Note: the PDK is modified. The flow below ran on IHP SG13G2 with a modified .lib file, in which the cells' delays, pin capacitances and power were randomly rescaled. The results are therefore not those of the original IHP SG13G2. The other PDK files (.lef, .gds, wire RC) are unchanged.

==> src/rtl/shift_unit_if.sv <==
// rtl/shift_unit_if.sv - command/status bundle for the universal shift register
interface shift_unit_if #(
   parameter int WIDTH = 8
);
   localparam int AW = $clog2(WIDTH);

   logic             en;
   logic [2:0]       mode;
   logic [AW-1:0]    amt;
   logic [WIDTH-1:0] d;
   logic             sin;
   logic [WIDTH-1:0] q;
   logic             sout;
   logic             busy;
   logic             done;

   modport master (
      output en, mode, amt, d, sin,
      input  q, sout, busy, done
   );

   modport slave (
      input  en, mode, amt, d, sin,
      output q, sout, busy, done
   );
endinterface

==> src/rtl/shift_unit.sv <==
// rtl/shift_unit.sv - parametrised universal shift register with serial-shift mode
module shift_unit #(
   parameter int WIDTH = 8
) (
   input logic        clk,
   input logic        rst,
   shift_unit_if.slave bus
);
   localparam int AW = $clog2(WIDTH);

   localparam logic [2:0] MODE_HOLD = 3'd0;
   localparam logic [2:0] MODE_LOAD = 3'd1;
   localparam logic [2:0] MODE_SLL  = 3'd2;
   localparam logic [2:0] MODE_SRL  = 3'd3;
   localparam logic [2:0] MODE_SRA  = 3'd4;
   localparam logic [2:0] MODE_ROL  = 3'd5;
   localparam logic [2:0] MODE_ROR  = 3'd6;
   localparam logic [2:0] MODE_SER  = 3'd7;

   localparam logic [0:0] ST_IDLE  = 1'b0;
   localparam logic [0:0] ST_SHIFT = 1'b1;

   logic [WIDTH-1:0]   q_r;
   logic               sout_r;
   logic               done_r;
   logic [0:0]         state;
   logic [AW-1:0]      count;

   logic [2*WIDTH-1:0] dbl;
   logic [2*WIDTH-1:0] rol_wide;
   logic [2*WIDTH-1:0] ror_wide;
   logic [WIDTH-1:0]   sll_v;
   logic [WIDTH-1:0]   srl_v;
   logic [WIDTH-1:0]   sra_v;
   logic [WIDTH-1:0]   rol_v;
   logic [WIDTH-1:0]   ror_v;
   logic [WIDTH-1:0]   next_q;

   // Rotates read a window out of q concatenated with itself; amt=0 selects q unchanged.
   always_comb begin
      dbl      = {q_r, q_r};
      rol_wide = dbl >> (WIDTH - int'(bus.amt));
      ror_wide = dbl >> bus.amt;
      sll_v    = q_r << bus.amt;
      srl_v    = q_r >> bus.amt;
      sra_v    = $signed(q_r) >>> bus.amt;
      rol_v    = rol_wide[WIDTH-1:0];
      ror_v    = ror_wide[WIDTH-1:0];
   end

   always_comb begin
      next_q = q_r;
      case (bus.mode)
         MODE_HOLD: next_q = q_r;
         MODE_LOAD: next_q = bus.d;
         MODE_SLL:  next_q = sll_v;
         MODE_SRL:  next_q = srl_v;
         MODE_SRA:  next_q = sra_v;
         MODE_ROL:  next_q = rol_v;
         MODE_ROR:  next_q = ror_v;
         default:   next_q = q_r;
      endcase
   end

   always_ff @(posedge clk or posedge rst) begin
      if (rst) begin
         q_r    <= '0;
         sout_r <= 1'b0;
         done_r <= 1'b0;
         state  <= ST_IDLE;
         count  <= '0;
      end else begin
         done_r <= 1'b0;
         case (state)
            ST_IDLE: begin
               if (bus.en) begin
                  if (bus.mode == MODE_SER) begin
                     if (bus.amt != '0) begin
                        count <= bus.amt;
                        state <= ST_SHIFT;
                     end else begin
                        done_r <= 1'b1;
                     end
                  end else begin
                     q_r <= next_q;
                  end
               end
            end
            ST_SHIFT: begin
               // Inputs other than sin are ignored; a busy-time command is dropped.
               q_r    <= {q_r[WIDTH-2:0], bus.sin};
               sout_r <= q_r[WIDTH-1];
               count  <= count - AW'(1);
               if (count == AW'(1)) begin
                  state  <= ST_IDLE;
                  done_r <= 1'b1;
               end
            end
            default: state <= ST_IDLE;
         endcase
      end
   end

   assign bus.q    = q_r;
   assign bus.sout = sout_r;
   assign bus.busy = (state == ST_SHIFT);
   assign bus.done = done_r;
endmodule

==> src/flat_wrapper.sv <==
// flat-port wrapper written by rule: the top's interface ports become plain ports
module shift_unit_flat 
#(
   parameter int WIDTH = 8
)
  (clk, rst, bus_en, bus_mode, bus_amt, bus_d, bus_sin, bus_q, bus_sout, bus_busy, bus_done);
  shift_unit_if #(.WIDTH(WIDTH)) bus_i ();
  input logic clk;
  input logic rst;
  input wire logic [$bits(bus_i.en)-1:0] bus_en;
  input wire logic [$bits(bus_i.mode)-1:0] bus_mode;
  input wire logic [$bits(bus_i.amt)-1:0] bus_amt;
  input wire logic [$bits(bus_i.d)-1:0] bus_d;
  input wire logic [$bits(bus_i.sin)-1:0] bus_sin;
  output wire logic [$bits(bus_i.q)-1:0] bus_q;
  output wire logic [$bits(bus_i.sout)-1:0] bus_sout;
  output wire logic [$bits(bus_i.busy)-1:0] bus_busy;
  output wire logic [$bits(bus_i.done)-1:0] bus_done;
  assign bus_i.en = bus_en;
  assign bus_i.mode = bus_mode;
  assign bus_i.amt = bus_amt;
  assign bus_i.d = bus_d;
  assign bus_i.sin = bus_sin;
  assign bus_q = bus_i.q;
  assign bus_sout = bus_i.sout;
  assign bus_busy = bus_i.busy;
  assign bus_done = bus_i.done;
  shift_unit #(.WIDTH(WIDTH)) u_core (.clk(clk), .rst(rst), .bus(bus_i));
endmodule
==> config.mk <==
export PLATFORM = ihp-sg13g2
export DESIGN_NAME = shift_unit_flat
export DESIGN_NICKNAME = d
export VERILOG_FILES = /design/src/rtl/shift_unit_if.sv /design/src/rtl/shift_unit.sv /design/src/flat_wrapper.sv
export SDC_FILE = /design/constraint.sdc
export NUM_CORES = 1
export LEC_CHECK = 0
export BUFFER_PORTS_ARGS = -buffer_cell sg13g2_buf_1
export CAP_MARGIN = 20
export CORE_ASPECT_RATIO = 0.7
export CORE_MARGIN = 20
export CORE_UTILIZATION = 43
export CTS_CLUSTER_DIAMETER = 50
export DETAILED_ROUTE_END_ITERATION = 8
export LIB_FILES = /design/modified/sg13g2_stdcell_typ_1p20V_25C.lib
export PLACE_DENSITY = 0.68
export SYNTH_ARGS = -nofsm -noshare
export SYNTH_HDL_FRONTEND = slang
export SYNTH_SLANG_ARGS = --single-unit
==> constraint.sdc <==
create_clock -name clk -period 2.5 [get_ports clk]
set_clock_uncertainty 0.05 [all_clocks]
set_input_delay 0.375 -clock clk [delete_from_list [all_inputs] [get_ports clk]]
set_output_delay 0.375 -clock clk [all_outputs]
set_load 0.02 [all_outputs]
==> ihp-sg13g2_excerpts/config.mk <==
# Some lines of ihp-sg13g2/config.mk
# A value set with ?= is a default, which the design's own settings replace.
export DONT_USE_CELLS += \
sg13g2_lgcp_1 \
sg13g2_sighold \
sg13g2_slgcp_1 \
sg13g2_dfrbp_2
export IO_PLACER_V ?= Metal2
export IO_PLACER_H ?= Metal3
export MIN_ROUTING_LAYER    ?= Metal2
export MAX_ROUTING_LAYER    ?= Metal5
==> ihp-sg13g2_excerpts/tech.lef <==
# Some lines of ihp-sg13g2/lef/sg13g2_tech.lef
LAYER Metal1
  TYPE ROUTING ;
  DIRECTION HORIZONTAL ;
  PITCH 0.42 ;
  WIDTH 0.16 ;
END Metal1
LAYER Metal2
  TYPE ROUTING ;
  DIRECTION VERTICAL ;
  PITCH 0.48 ;
  WIDTH 0.20 ;
END Metal2
LAYER Metal3
  TYPE ROUTING ;
  DIRECTION HORIZONTAL ;
  PITCH 0.42 ;
  WIDTH 0.20 ;
END Metal3
LAYER Metal4
  TYPE ROUTING ;
  DIRECTION VERTICAL ;
  PITCH 0.48 ;
  WIDTH 0.20 ;
END Metal4
LAYER Metal5
  TYPE ROUTING ;
  DIRECTION HORIZONTAL ;
  PITCH 0.42 ;
  WIDTH 0.20 ;
END Metal5
# Some lines of ihp-sg13g2/lef/sg13g2_stdcell.lef
SITE CoreSite
  CLASS CORE ;
  SIZE 0.48 BY 3.78 ;
END CoreSite
==> ihp-sg13g2_excerpts/setRC.tcl <==
# Some lines of ihp-sg13g2/setRC.tcl
# Resistance in kohm and capacitance in pF, per um of wire. Final timing uses extracted values instead.
set_layer_rc -layer Metal2 -resistance 2.53519E-03 -capacitance 1.69121E-04
set_layer_rc -layer Metal3 -resistance 1.54329E-03 -capacitance 1.82832E-04
set_layer_rc -layer Metal4 -resistance 6.31424E-04 -capacitance 1.66454E-04
set_layer_rc -layer Metal5 -resistance 6.84051E-04 -capacitance 8.57431E-05
set_wire_rc -signal -resistance 2.07259E-03 -capacitance 1.73072E-04
set_wire_rc -clock -resistance 2.48603E-03 -capacitance 1.44812E-04
==> ihp-sg13g2_excerpts/modified/cells.lib <==
/* modified .lib: these are not the original PDK's values */
/* An excerpt, not the whole library; the values are the modified ones that the flow read. It holds,
   for a selection of cell families, the type with the most total area after synthesis (run 1). It
   also covers part of the worst setup path after synthesis (run 1). Some of that path's arcs have
   their delay table, with only the index points near the path's slews and loads. Of an arc's
   conditions, only those that set its delay on the path are kept. The other tables are samples, cut
   to their first index points. Everything else is left out. */
/* /design/modified/sg13g2_stdcell_typ_1p20V_25C.lib (modified) */
library (sg13g2_stdcell_typ_1p20V_25C) {
  delay_model : table_lookup;
  capacitive_load_unit (1,pf);
  leakage_power_unit : "1pW";
  time_unit : "1ns";
  voltage_unit : "1V";
  nom_voltage : 1.2;
  power_lut_template (POWER_7x7ds1) {
    variable_1 : input_transition_time;
    variable_2 : total_output_net_capacitance;
  }
  lu_table_template (TIMING_DELAY_7x7ds1) {
    variable_1 : input_net_transition;
    variable_2 : total_output_net_capacitance;
  }
  power_lut_template (passive_POWER_7x1ds1) {
    variable_1 : input_transition_time;
  }
  cell (sg13g2_a21oi_1) {
    area : 9.072;
    pin (Y) {
      direction : "output";
      function : "!((A1*A2)+B1)";
      timing () {
        related_pin : "B1";
        timing_sense : negative_unate;
        timing_type : combinational;
        when : "(A1 * !A2)";
        cell_fall (TIMING_DELAY_7x7ds1) {
          index_1 ("0.0186, 0.0966");
          index_2 ("0.001, 0.0234, 0.039");
          values ( \
            "0.0182541, 0.0609695, 0.0894456", \
            "0.0361198, 0.0988289, 0.129791" \
          );
        }
      }
    }
    pin (A1) {
      direction : "input";
      capacitance : 0.00325503;
    }
    pin (A2) {
      direction : "input";
      capacitance : 0.00329345;
    }
    pin (B1) {
      direction : "input";
      capacitance : 0.00310855;
    }
  }
  cell (sg13g2_a22oi_1) {
    area : 10.8486;
    cell_leakage_power : 65.2665;
    pin (Y) {
      direction : "output";
      function : "!((A1*A2)+(B1*B2))";
    }
    pin (A1) {
      direction : "input";
      capacitance : 0.0033519;
    }
    pin (A2) {
      direction : "input";
      capacitance : 0.00334335;
    }
    pin (B1) {
      direction : "input";
      capacitance : 0.0032809;
    }
    pin (B2) {
      direction : "input";
      capacitance : 0.00325662;
    }
  }
  cell (sg13g2_and2_1) {
    area : 9.072;
    cell_leakage_power : 88.0704;
    pin (X) {
      direction : "output";
      function : "(A*B)";
      timing () {
        related_pin : "A";
        timing_sense : positive_unate;
        timing_type : combinational;
        cell_fall (TIMING_DELAY_7x7ds1) {
          index_1 ("0.0186, 0.0966, 0.174");
          index_2 ("0.001, 0.0234");
          values ( \
            "0.043413, 0.0864695", \
            "0.0692519, 0.113382", \
            "0.0853568, 0.130721" \
          );
        }
      }
    }
    pin (A) {
      direction : "input";
      capacitance : 0.0020849;
    }
    pin (B) {
      direction : "input";
      capacitance : 0.00207962;
    }
  }
  cell (sg13g2_buf_1) {
    area : 7.2576;
    cell_leakage_power : 83.8409;
    pin (X) {
      direction : "output";
      function : "A";
    }
    pin (A) {
      direction : "input";
      capacitance : 0.00235393;
    }
  }
  cell (sg13g2_buf_4) {
    area : 14.5152;
    pin (X) {
      direction : "output";
      function : "A";
      timing () {
        related_pin : "A";
        timing_sense : positive_unate;
        timing_type : combinational;
        cell_rise (TIMING_DELAY_7x7ds1) {
          index_1 ("0.0966, 0.174");
          index_2 ("0.001, 0.0936");
          values ( \
            "0.0900496, 0.151483", \
            "0.113655, 0.177067" \
          );
        }
      }
    }
    pin (A) {
      direction : "input";
      capacitance : 0.00385024;
    }
  }
  cell (sg13g2_dfrbpq_1) {
    area : 48.9888;
    cell_leakage_power : 311.415;
    pin (Q) {
      direction : "output";
      function : "IQ";
      timing () {
        related_pin : "CLK";
        timing_sense : non_unate;
        timing_type : rising_edge;
        cell_rise (TIMING_DELAY_7x7ds1) {
          index_1 ("0.0186, 0.0966");
          index_2 ("0.001, 0.0234");
          values ( \
            "0.090661, 0.128502", \
            "0.112452, 0.150627" \
          );
        }
      }
    }
    pin (CLK) {
      direction : "input";
      capacitance : 0.00213265;
      internal_power () {
        rise_power (passive_POWER_7x1ds1) {
          index_1 ("0.0186, 0.0966, 0.174");
          values ( \
            "0.0131457, 0.012686, 0.0127174" \
          );
        }
      }
    }
    pin (D) {
      direction : "input";
      capacitance : 0.00109311;
    }
    pin (RESET_B) {
      direction : "input";
      capacitance : 0.00391673;
    }
    ff (IQ,IQN) {
      clear : "RESET_B'";
      clocked_on : "CLK";
      next_state : "D";
    }
  }
  cell (sg13g2_inv_1) {
    area : 5.4432;
    cell_leakage_power : 27.7214;
    pin (Y) {
      direction : "output";
      function : "!(A)";
      timing () {
        related_pin : "A";
        timing_sense : negative_unate;
        timing_type : combinational;
        cell_rise (TIMING_DELAY_7x7ds1) {
          index_1 ("0.0186, 0.0966");
          index_2 ("0.001, 0.0234, 0.039");
          values ( \
            "0.0197421, 0.081501, 0.123012", \
            "0.0382401, 0.122284, 0.165448" \
          );
        }
      }
    }
    pin (A) {
      direction : "input";
      capacitance : 0.00215059;
    }
  }
  cell (sg13g2_mux2_1) {
    area : 18.144;
    cell_leakage_power : 103.462;
    pin (X) {
      direction : "output";
      function : "(!S*A0)+(S*A1)";
      timing () {
        related_pin : "S";
        timing_sense : negative_unate;
        timing_type : combinational;
        when : "(A0 * !A1)";
        cell_fall (TIMING_DELAY_7x7ds1) {
          index_1 ("0.0186, 0.0966");
          index_2 ("0.001, 0.0234");
          values ( \
            "0.105341, 0.15556", \
            "0.130714, 0.180878" \
          );
        }
      }
      internal_power () {
        related_pin : "S";
        rise_power (POWER_7x7ds1) {
          index_1 ("0.0186, 0.0966, 0.174");
          index_2 ("0.001, 0.0234, 0.039");
          values ( \
            "0.0061722, 0.00643101, 0.00644971", \
            "0.00611009, 0.00635578, 0.00639549", \
            "0.00608888, 0.00628642, 0.0063283" \
          );
        }
      }
    }
    pin (A0) {
      direction : "input";
      capacitance : 0.00239127;
    }
    pin (A1) {
      direction : "input";
      capacitance : 0.00248076;
    }
    pin (S) {
      direction : "input";
      capacitance : 0.00434327;
    }
  }
  cell (sg13g2_nand2_1) {
    area : 7.2576;
    cell_leakage_power : 49.5598;
    pin (Y) {
      direction : "output";
      function : "!(A*B)";
      timing () {
        related_pin : "A";
        timing_sense : negative_unate;
        timing_type : combinational;
        cell_rise (TIMING_DELAY_7x7ds1) {
          index_1 ("0.0186, 0.0966");
          index_2 ("0.001, 0.0234, 0.039");
          values ( \
            "0.0204462, 0.0781743, 0.117086", \
            "0.039335, 0.116562, 0.156862" \
          );
        }
      }
    }
    pin (A) {
      direction : "input";
      capacitance : 0.00323224;
    }
    pin (B) {
      direction : "input";
      capacitance : 0.00333549;
    }
  }
  cell (sg13g2_nor2_1) {
    area : 7.2576;
    cell_leakage_power : 67.168;
    pin (Y) {
      direction : "output";
      function : "!(A+B)";
    }
    pin (A) {
      direction : "input";
      capacitance : 0.00319271;
    }
    pin (B) {
      direction : "input";
      capacitance : 0.00306501;
    }
  }
  cell (sg13g2_nor3_1) {
    area : 9.072;
    pin (Y) {
      direction : "output";
      function : "!(A+B+C)";
      timing () {
        related_pin : "C";
        timing_sense : negative_unate;
        timing_type : combinational;
        cell_rise (TIMING_DELAY_7x7ds1) {
          index_1 ("0.0186, 0.0966, 0.174");
          index_2 ("0.001, 0.0234, 0.039");
          values ( \
            "0.0351808, 0.163778, 0.251211", \
            "0.0511539, 0.182605, 0.270381", \
            "0.0616945, 0.202014, 0.28959" \
          );
        }
      }
    }
    pin (A) {
      direction : "input";
      capacitance : 0.00316153;
    }
    pin (B) {
      direction : "input";
      capacitance : 0.00317337;
    }
    pin (C) {
      direction : "input";
      capacitance : 0.0030437;
    }
  }
  cell (sg13g2_o21ai_1) {
    area : 9.072;
    cell_leakage_power : 54.4552;
    pin (Y) {
      direction : "output";
      function : "!((A1+A2)*B1)";
      timing () {
        related_pin : "A1";
        timing_sense : negative_unate;
        timing_type : combinational;
        cell_rise (TIMING_DELAY_7x7ds1) {
          index_1 ("0.0186, 0.0966, 0.174");
          index_2 ("0.001, 0.0234, 0.039");
          values ( \
            "0.0454522, 0.152066, 0.225069", \
            "0.0648368, 0.174102, 0.247297", \
            "0.0774411, 0.19296, 0.266423" \
          );
        }
      }
      internal_power () {
        related_pin : "B1";
        rise_power (POWER_7x7ds1) {
          index_1 ("0.0186, 0.0966, 0.174");
          index_2 ("0.001, 0.0234, 0.039");
          values ( \
            "0.0012083, 0.00157471, 0.00156927", \
            "0.00109887, 0.00140631, 0.00143412", \
            "0.00120466, 0.00130311, 0.00140039" \
          );
        }
      }
    }
    pin (A1) {
      direction : "input";
      capacitance : 0.00367499;
    }
    pin (A2) {
      direction : "input";
      capacitance : 0.00364125;
    }
    pin (B1) {
      direction : "input";
      capacitance : 0.0034985;
    }
  }
  cell (sg13g2_or2_1) {
    area : 9.072;
    cell_leakage_power : 66.6391;
    pin (X) {
      direction : "output";
      function : "(A+B)";
      timing () {
        related_pin : "A";
        timing_sense : positive_unate;
        timing_type : combinational;
        cell_rise (TIMING_DELAY_7x7ds1) {
          index_1 ("0.0186, 0.0966, 0.174");
          index_2 ("0.001, 0.0234");
          values ( \
            "0.0529847, 0.115001", \
            "0.0879186, 0.150426", \
            "0.110447, 0.173772" \
          );
        }
      }
    }
    pin (A) {
      direction : "input";
      capacitance : 0.00251812;
    }
    pin (B) {
      direction : "input";
      capacitance : 0.00234306;
    }
  }
  cell (sg13g2_xnor2_1) {
    area : 14.5152;
    cell_leakage_power : 167.5;
    pin (Y) {
      direction : "output";
      function : "!(A^B)";
      timing () {
        related_pin : "A";
        timing_sense : non_unate;
        timing_type : combinational;
        cell_rise (TIMING_DELAY_7x7ds1) {
          index_1 ("0.0186, 0.0966, 0.174");
          index_2 ("0.001, 0.0234, 0.039");
          values ( \
            "0.056028, 0.192007, 0.284637", \
            "0.0843959, 0.22514, 0.318145", \
            "0.102019, 0.253758, 0.347566" \
          );
        }
      }
    }
    pin (A) {
      direction : "input";
      capacitance : 0.00500339;
    }
    pin (B) {
      direction : "input";
      capacitance : 0.0045286;
    }
  }
}
Results with the modified .lib:
==> Use of the excerpt's cells after synthesis (run 1) <==
{ "synth_cell_usage": {"columns": ["cell_type", "n", "total_area_um2"], "rows": [
  ["dfrbpq_1", 14, 685.8],
  ["mux2_1", 29, 526.2],
  ["o21ai_1", 25, 226.8],
  ["a22oi_1", 17, 184.4],
  ["nand2_1", 25, 181.4],
  ["a21oi_1", 13, 117.9],
  ["nor2_1", 16, 116.1],
  ["nor3_1", 11, 99.8],
  ["inv_1", 14, 76.2],
  ["buf_1", 9, 65.3],
  ["buf_4", 4, 58.1],
  ["and2_1", 4, 36.3],
  ["xnor2_1", 2, 29.0],
  ["or2_1", 2, 18.1],
  ["types not in the excerpt (16)", 55, 687.7],
  ["all cells", 240, 3109.2]
]} }

==> Cell delays on the worst setup path before layout (run 1) <==
No wires, ideal clock.
{ "synth_path_start": {"kind": "input-to-reg", "port_arrival_ns": 0.3750} }
{ "synth_arcs": {"columns": ["cell_type", "arc", "edge_in_out", "input_slew_ns", "fanout", "load_pF", "cell_delay_ns", "t_out_ns"], "rows": [
  ["buf_4", "A->X", "fall->fall", 0.0000, 8, 0.0203, 0.0535, 0.4285],
  ["and2_1", "A->X", "fall->fall", 0.0239, 1, 0.0032, 0.0494, 0.4779],
  ["a221oi_1", "A2->Y", "fall->rise", 0.0164, 2, 0.0084, 0.1506, 0.6285],
  ["buf_4", "A->X", "rise->rise", 0.1432, 10, 0.0400, 0.1306, 0.7591],
  ["mux2_1", "S->X", "rise->fall", 0.0483, 2, 0.0054, 0.1250, 0.8841],
  ["nor3_1", "C->Y", "fall->rise", 0.0325, 1, 0.0032, 0.0506, 0.9347],
  ["a21oi_1", "B1->Y", "rise->fall", 0.0540, 1, 0.0033, 0.0317, 0.9664],
  ["a22oi_1", "A2->Y", "fall->rise", 0.0404, 1, 0.0011, 0.0576, 1.0240]
]} }
{ "synth_capture": {"t_arrival_ns": 1.0240, "required_time_ns": 2.3784, "slack_ns": 1.3544} }

Results with the modified .lib:
==> impl_metrics.yaml, run 1 <==
power:
  ir_worst_vdd_v: 0.00418
  clkPwrFrac: 0.060
  p_total_w: 0.00136
  combPwrFrac: 0.459
  leakage_nw: 170
  intPower_w: 0.000818
  switching_power_w: 0.000544
  switching_share: 0.399
  seqPwrFrac: 0.481
  p_per_area_mw_per_mm2: 410
clock_tree:
  cts-root-buf: "buf_4"
  clockBufferDepth: 2
  holdBufCountCts: 0
  clock_latency_ps: 130
  path_clk_slew_ps: 30
  cts_max_level: 1
  cts_setup_buffers: 0
  numCtsBuffers: 3
  cts_sinks: 14
  ctsResizeCount: 0
  cts_tree: "built"
drt:
  avgRoutedWirePerCell_um: 27.8
  viasPerCell: 6.83
  routed_wl_mm: 7.60
  drt_first_pass_iters: 4
  ant_nets: 0
  drtIter0Drc: 134
  drc: 0
  vias: 1864
logic_synthesis:
  synth_area_leader_cell: "dfrbpq_1"
  syn_nets: 258
  synth.top_cell.area_share: 0.221
  synth-seq-cells: 14
  synth_seq_area_share: 0.221
  synth_area_per_cell_um2: 13.0
  synthTopCellsByArea: "dfrbpq_1 (22%), mux2_1 (17%), o21ai_1 (7.3%)"
  syn_inst: 240
  ys_types: 30
  ys_warn_count: 1
  synth_area_mm2: 0.00311
timing:
  fin_crit_sh: 0.573
  final.setup.worst_slack_ps: 1070
  fmax_ghz: 0.698
  report.final.slew_viol_count: 0
  fin_crit_ps: 1430
  hold_viol_final: 0
  finalSetupTns_ps: 0
  slew_headroom: 0.891
  drv_fanout: 0
  rsz0062_at_grt: "false"
  whs_ps: 137
  tightest_slew_ps: 274
  finalSetupViolations: 0
critical_path:
  cp_max_fo: 8
  crit_arrival_ps: 1440
  cp-end-kind: "register"
  critPathMaxStageDelay_ps: 200
  start_kind: "input pin"
  crit_path_frequent_cell: "buf_1"
  cp_cell_sequence: "buf_1, buf_1, buf_1, mux2_1, nand2b_1, or3_1, nand4_1, a21oi_1, a22oi_1"
  r2r_cells: 7
  critPathKind: "in2reg"
  cp_slowest_cell: "mux2_1"
  crit_required_ps: 2510
cells_and_area:
  syn2layout_area_growth_pct: 6.71
  diodes: 0
  mostFrequentLayoutCells: "buf_1 (48), mux2_1 (29), o21ai_1 (25), nand2_1 (25), a22oi_1 (17)"
  drive_gt1_frac: 0.0183
  fin_nets: 293
  final_common_cell: "buf_1"
floorplan:
  io_pins: 29
  fp.dieArea_mm2: 0.0157
  die_x_um: 142
  die_h_um: 111
  floorplan.initialDensity: 0.451
  rows: 18
  num_tap_cells: 0
  core_mm2: 0.00689
outcome:
  status: "complete, no violations"
worst_hold_path:
  min_path_cells: 1
  hp-class: "reg2reg"
placement:
  dpl.hpwl_mm: 6.08
  gp_congestion: 0.525
  port_buffers: 28
  dp_worst_setup_slack_ps: 963
grt:
  antenna_found_initial: 0
  overflow: 0
  track_usage: 0.0679
  grt_max_degree: 9
  grt_pass1_wl_mm: 12.3
  grt_pass1_vias: 1921
run:
  max_cap_violations: 0
[cell families (layout without fill, tap and decap cells)]
family / count (synthesis) / after routing / synth area share
muxes: 32 / 32 / 0.206
DFF: 14 / 14 / 0.221
buffers and inverters: 32 / 65 / 0.0834
and+or+nand+nor: 97 / 97 / 0.275
xor gates and xnor gates: 2 / 2 / 0.00934
AOI/OAI and AO/OA: 63 / 63 / 0.206
[path summary, 6_finish.rpt]
path                                         to       startpoint  slack [ps]
worst max register to register  u_core.bus.q[6]  u_core.bus.q[6]        1540
worst min register to register  u_core.count[0]  u_core.count[0]         140
min in group asynchronous       u_core.bus.sout              rst         420
max in group asynchronous       u_core.bus.q[6]              rst        1780
worst min-delay path            u_core.count[0]  u_core.count[0]         140
worst max-delay path            u_core.bus.q[6]       bus_amt[0]        1070
[critical path, delay by kind of cell]
family                 cells  cell delay, ps
multiplexers               1             200
AO/OA/AOI/OAI              2             160
buffers and inverters      3             430
AND/OR/NAND/NOR            3             280
[through the flow]
step | utilization | instance area [um^2] | instances
CTS | 0.482 | 3320 | 273
finish | 0.482 | 3320 | 273
global placement | 0.475 | 3270 | 270
detailed placement | 0.475 | 3270 | 270
floorplan | - | 3110 | 240
global route | 0.482 | 3320 | 273
[cell type report]
cell class / count / area [um^2]
Sequential cell: 14 / 686
Fill cell: 435 / 3570
Timing Repair Buffer: 48 / 348
Clock buffer: 3 / 43.5
Multi-Input combinational cell: 194 / 2160
Inverter: 14 / 76.2
[cells in the mapped netlist]
cell type  count
and4_1         2
xnor2_1        2
o21ai_1       25
nor4_1         1
nor2_1        16
nand3_1        6
nor2b_1        9
and3_1         2
buf_8          1
a21o_1         3
nand2_1       25
or3_1          1
inv_1         14
nor3_1        11
dfrbpq_1      14
buf_2          4
mux4_1         3
nand3b_1       2
buf_1          9
and2_1         4
a21oi_1       13
nand4_1        5
nand2b_1       9
or2_1          2
mux2_1        29
buf_4          4
a221oi_1       5
nor3_2         1
a22oi_1       17
nor2_2         1
[state kept, by name (all words and copies together), names as in the netlist]
signal and cells:
u_core.bus.q 8, u_core.bus.done 1, u_core.bus.sout 1, u_core.count 3
u_core.bus.busy 1
[power by group through the flow]
| stage | registers, W | clock network, W | logic (W) |
|---|---|---|---|
| after detailed placement | 0.000656 | 0 | 0.000604 |
| after floorplan | 0.000657 | 0 | 0.000400 |
| after global placement | 0.000656 | 0 | 0.000607 |
| final | 0.000655 | 0.0000811 | 0.000626 |
| after global routing | 0.000665 | 0.0000913 | 0.000687 |
| after CTS | 0.000651 | 0.0000848 | 0.000613 |
[per-layer routing]
layer	wire length, um	track usage	part of all wire
Metal5	0	0	0
Metal4	81	0	0.011
Metal3	4210	0.130	0.55
Metal2	3310	0.143	0.44
Power figures use the tool's default switching activity.
==> run 2, diff against run 1 <==
--- a/config.mk
+++ b/config.mk
@@ -5,6 +5,7 @@
 export SDC_FILE = /design/constraint.sdc
 export NUM_CORES = 1
 export LEC_CHECK = 0
+export ABC_AREA = 1
 export BUFFER_PORTS_ARGS = -buffer_cell sg13g2_buf_1
 export CAP_MARGIN = 20
 export CORE_ASPECT_RATIO = 0.7
@@ -13,7 +14,7 @@
 export CTS_CLUSTER_DIAMETER = 50
 export DETAILED_ROUTE_END_ITERATION = 8
 export LIB_FILES = /design/modified/sg13g2_stdcell_typ_1p20V_25C.lib
-export PLACE_DENSITY = 0.68
+export PLACE_DENSITY = 0.71
 export SYNTH_ARGS = -nofsm -noshare
 export SYNTH_HDL_FRONTEND = slang
 export SYNTH_SLANG_ARGS = --single-unit
==> constraint.sdc (replaced) <==
create_clock -name clk -period 1.3 [get_ports clk]
set_clock_uncertainty 0.05 [all_clocks]
set_input_delay 0.195 -clock clk [delete_from_list [all_inputs] [get_ports clk]]
set_output_delay 0.195 -clock clk [all_outputs]
set_load 0.02 [all_outputs]
Results with the modified .lib:
==> impl_metrics.yaml, run 2 <==
cells_and_area:
  n_fill_cell: 468
  diodes: 0
  syn2layout_area_growth_pct: 6.85
  mostFrequentLayoutCells: "nor2_1 (76), nor3_1 (39), buf_1 (39)"
  largest_reg_flops: 8
  final-seq-area_um2: 686
  fin_nets: 354
  drive_gt1_frac: 0.0868
  multi_input_comb_area_mm2: 0.00217
  final_core_util: 0.486
  final_common_cell: "nor2_1"
clock_tree:
  clockBufferDepth: 2
  numCtsBuffers: 3
  holdBufCountCts: 0
  cts_sinks: 14
  path_clk_slew_ps: 30
  clock_latency_ps: 130
  cts_setup_buffers: 0
  cts_tree: "built"
  cts_max_level: 1
  ctsResizeCount: 0
  cts-root-buf: "buf_4"
timing:
  fmax_ghz: 0.990
  drv_fanout: 0
  finalSetupTns_ps: 0
  fin_crit_sh: 0.777
  hold_viol_final: 0
  finalSetupViolations: 0
  slew_headroom: 0.880
  rsz0062_at_grt: "false"
  tightest_slew_ps: 300
  final.setup.worst_slack_ps: 290
  fin_crit_ps: 1010
  report.final.slew_viol_count: 0
  whs_ps: 128
floorplan:
  die_h_um: 112
  core_mm2: 0.00692
  die_x_um: 142
  io_pins: 29
  rows: 18
  fp.dieArea_mm2: 0.0159
  floorplan.initialDensity: 0.455
  num_tap_cells: 0
worst_hold_path:
  min_path_cells: 2
  hp-class: "reg2reg"
  hp-start: "u_core.bus.sout"
  min_to: "u_core.bus.sout"
logic_synthesis:
  synth_ff_type: "dfrbpq_1"
  syn_inst: 298
  ys_warn_count: 1
  synthTopCellsByArea: "dfrbpq_1 (22%), nor2_1 (18%), nor3_1 (11%)"
  syn_nets: 316
  synth_area_leader_cell: "dfrbpq_1"
  synth_area_mm2: 0.00315
  synth_most_common_cell: "nor2_1"
  synth_area_per_cell_um2: 10.6
  synthTopCellsByCount: "nor2_1 (76), nor3_1 (39), o21ai_1 (34)"
  ys_types: 22
  synth-seq-cells: 14
  synth_seq_area_share: 0.218
  synth.top_cell.area_share: 0.218
critical_path:
  setup.worst_path.start: "bus_amt[0]"
  critPathMaxStageDelay_ps: 130
  reg2reg_from: "u_core.bus.q[5]"
  crit_required_ps: 1310
  reg2reg_to: "u_core.bus.q[5]"
  critPathKind: "in2reg"
  cp_cell_sequence: "buf_1, buf_2, buf_1, nand2_1, o21ai_1, o21ai_1, nor2b_1, nor2_1, nor2_1, nor2b_1, nor2b_1, o21ai_1"
  cp_max_fo: 8
  crit_arrival_ps: 1020
  r2r_cells: 11
  cp_slowest_cell: "o21ai_1"
  r2r_setup_slack_ps: 400
  cp-end-kind: "register"
  start_kind: "input pin"
drt:
  drc: 0
  wl_metal2_mm: 3.15
  avgRoutedWirePerCell_um: 22.6
  drtIter0Drc: 151
  metal4_length_um: 251
  vias: 2025
  drt_first_pass_iters: 4
  metal3_length_mm: 4.14
  viasPerCell: 6.06
  routed_wl_mm: 7.55
  ant_nets: 0
grt:
  grt_pass1_vias: 2071
  track_usage: 0.0669
  overflow: 0
  grt_max_degree: 9
  antenna_found_initial: 0
  grt_pass1_wl_mm: 12.3
placement:
  dp_worst_setup_slack_ps: 187
  port_buffers: 28
  gp_congestion: 0.529
  dpl.hpwl_mm: 6.31
power:
  p_per_area_mw_per_mm2: 785
  combPwrFrac: 0.499
  clkPwrFrac: 0.057
  switching_share: 0.397
  leakage_nw: 168
  seqPwrFrac: 0.444
  intPower_w: 0.00159
  ir_worst_vdd_v: 0.00877
  switching_power_w: 0.00105
outcome:
  status: "complete, no violations"
run:
  max_cap_violations: 0
run 2: worst max-delay path by stage:
stage                     cells past startpoint  slack (ps)         endpoint
after global placement                       12         170  u_core.bus.q[2]
after detailed placement                     12         190  u_core.bus.q[2]
after global routing                         12         240  u_core.bus.q[6]
after floorplan                               8         500  u_core.bus.q[3]
final                                        12         290  u_core.bus.q[2]
after CTS                                    12         330  u_core.bus.q[2]
run 2: power groups by stage:
stage                     clock [W]  sequential, W  combinational (W)
final                      0.000152        0.00117            0.00132
after global routing       0.000172        0.00119            0.00145
after CTS                  0.000157        0.00118            0.00130
after detailed placement          0        0.00118            0.00130
after global placement            0        0.00118            0.00129
after floorplan                   0        0.00123           0.000881
run 2: layout make-up:
type / count / share of cell area
flip-flops and latches: 14 / 0.204
repair buffers: 42 / 0.0922
inverters: 23 / 0.0453
clock buffers: 3 / 0.0129
multi-input cells: 252 / 0.646
run 2: kinds of logic after synthesis:
family | count (synthesis) | share of synthesized area
buf+inv | 32 | 0.0922
mux | 2 | 0.0115
simple gates | 198 | 0.529
flops | 14 | 0.218
compound gates | 52 | 0.150
run 2: per-layer routing:
layer   up-vias  GRT usage  part of all wire
Metal1     1058          -                 -
Metal2      918      0.137              0.42
Metal3       49      0.130              0.55
Metal4        0          0             0.033
Metal5        -          0                 0
run 2: per-stage QoR:
| step | instance area, um^2 | cells | power (W) |
|---|---|---|---|
| 2_1_floorplan | 3150 | 298 | 0.00211 |
| 3_3_place_gp | 3320 | 331 | 0.00247 |
| 3_5_place_dp | 3320 | 331 | 0.00248 |
| 4_1_cts | 3370 | 334 | 0.00263 |
| 5_1_grt | 3370 | 334 | 0.00281 |
| 6_report | 3370 | 334 | 0.00264 |
run 2: worst max-delay path, delay by kind of cell:
family | cells | cell delay, ps
buf+inv | 3 | 300
compound gates | 3 | 230
simple gates | 6 | 310
==> run 3, diff against run 2 <==
--- a/config.mk
+++ b/config.mk
@@ -5,7 +5,7 @@
 export SDC_FILE = /design/constraint.sdc
 export NUM_CORES = 1
 export LEC_CHECK = 0
-export ABC_AREA = 1
+export ABC_AREA = 0
 export BUFFER_PORTS_ARGS = -buffer_cell sg13g2_buf_1
 export CAP_MARGIN = 20
 export CORE_ASPECT_RATIO = 0.7
==> constraint.sdc (replaced) <==
create_clock -name clk -period 0.8 [get_ports clk]
set_clock_uncertainty 0.05 [all_clocks]
set_input_delay 0.12 -clock clk [delete_from_list [all_inputs] [get_ports clk]]
set_output_delay 0.12 -clock clk [all_outputs]
set_load 0.02 [all_outputs]
Results with the modified .lib:
==> impl_metrics.yaml, run 3 (synthesis gave the netlist of run 1 again) <==
outcome:
  status: "complete, but fails checks"
  violations: "setup timing"
cells_and_area:
  largest_reg_flops: 8
  fin_nets: 369
  syn2layout_area_growth_pct: 35.8
  mostFrequentLayoutCells: "buf_1 (90), mux2_1 (27), o21ai_1 (25)"
  diodes: 0
  final_common_cell: "buf_1"
  final-seq-area_um2: 688
  final_core_util: 0.613
  drive_gt1_frac: 0.163
  multi_input_comb_area_mm2: 0.00223
  n_fill_cell: 425
placement:
  dpl.hpwl_mm: 7.28
  gp_congestion: 0.502
  port_buffers: 28
  dp_worst_setup_slack_ps: -223
drt:
  avgRoutedWirePerCell_um: 25.7
  drt_first_pass_iters: 4
  viasPerCell: 6.13
  ant_nets: 0
  routed_wl_mm: 8.96
  vias: 2141
  drc: 0
  drtIter0Drc: 167
timing:
  hold_viol_final: 0
  tightest_slew_ps: 179
  fin_crit_ps: 877
  drv_fanout: 0
  finalSetupViolations: 8
  report.final.slew_viol_count: 0
  fmax_ghz: 1.14
  fin_crit_sh: 1.10
  slew_headroom: 0.929
  final.setup.worst_slack_ps: -76.5
  whs_ps: 95.5
  rsz0062_at_grt: "true"
grt:
  grt_pass1_vias: 2210
  track_usage: 0.0794
  antenna_found_initial: 0
  overflow: 0
  grt_pass1_wl_mm: 14.4
  grt_max_degree: 9
critical_path:
  reg2reg_from: "u_core.bus.q[5]"
  reg2reg_to: "u_core.bus.q[0]"
  r2r_setup_slack_ps: -40
  endpoint: "u_core.bus.q[0]"
  crit_required_ps: 810
  cp_max_fo: 4
  setup.worst_path.start: "bus_mode[0]"
  r2r_cells: 5
  start_kind: "input pin"
  cp-end-kind: "register"
  critPathKind: "in2reg"
  crit_arrival_ps: 890
clock_tree:
  cts_tree: "built"
  cts-root-buf: "buf_4"
  clockBufferDepth: 2
  cts_sinks: 14
  numCtsBuffers: 3
  clock_latency_ps: 130
  cts_max_level: 1
  path_clk_slew_ps: 30
floorplan:
  rows: 18
  die_h_um: 111
  die_x_um: 142
  core_mm2: 0.00689
  io_pins: 29
  num_tap_cells: 0
  floorplan.initialDensity: 0.451
  fp.dieArea_mm2: 0.0157
worst_hold_path:
  hp-class: "in2reg"
power:
  ir_worst_vdd_v: 0.0138
  p_per_area_mw_per_mm2: 1120
  leakage_nw: 134
run:
  max_cap_violations: 0
[run 3: worst min-delay path by stage]
stage,start,to,slack [ps],cells after the start
final,bus_sin,u_core.bus.q[0],100,3
after global routing,bus_sin,u_core.bus.q[0],90,3
after CTS,bus_sin,u_core.bus.q[0],90,3
after detailed placement,u_core.count[0],u_core.count[0],130,1
after global placement,u_core.count[0],u_core.count[0],130,1
after floorplan,u_core.count[0],u_core.count[0],110,1
[run 3: critical path, cell delays in order]
cell	delay (ps)
buf_16	40
nand3b_1	120
a221oi_1	120
buf_2	100
buf_2	70
mux2_1	120
a22oi_1	100
a22oi_1	90
[run 3: through the flow]
| stage | cell area (um^2) | setup TNS (ps) | instances | total power (W) |
|---|---|---|---|---|
| 2_1_floorplan | 3160 | -424 | 240 | 0.00332 |
| 3_3_place_gp | 3920 | -1850 | 341 | 0.00425 |
| 3_5_place_dp | 3920 | -2020 | 341 | 0.00430 |
| 4_1_cts | 4140 | -139 | 349 | 0.00464 |
| 5_1_grt | 4220 | -746 | 349 | 0.00504 |
| 6_report | 4220 | -353 | 349 | 0.00474 |
[run 3: repair_timing]
item | 4_1_cts | 5_1_grt
hold buffers | 0 | 0
pin swaps | 13 | 11
setup buffers | 6 | 1
gates resized for setup | 29 | 11
setup endpoints to repair | 8 | 10
[run 3: power by group]
part	switching (W)	internal [W]	total, W
registers	0.000280	0.00170	0.00198
logic	0.00147	0.00103	0.00251
clock network	0.000120	0.000132	0.000253
total	0.00187	0.00287	0.00474
[run 3: final cells by class]
type | count | area share
Multi-Input combinational cell | 194 | 0.528
Timing Repair Buffer | 124 | 0.280
Sequential cell | 14 | 0.163
Inverter | 14 | 0.0189
Clock buffer | 3 | 0.0103
[run 3: metal layers]
layer	GRT usage	wire length, um	share of wire
Metal5	0	0	0
Metal3	0.140	4490	0.50
Metal4	0.00150	425	0.047
Metal2	0.181	4050	0.45
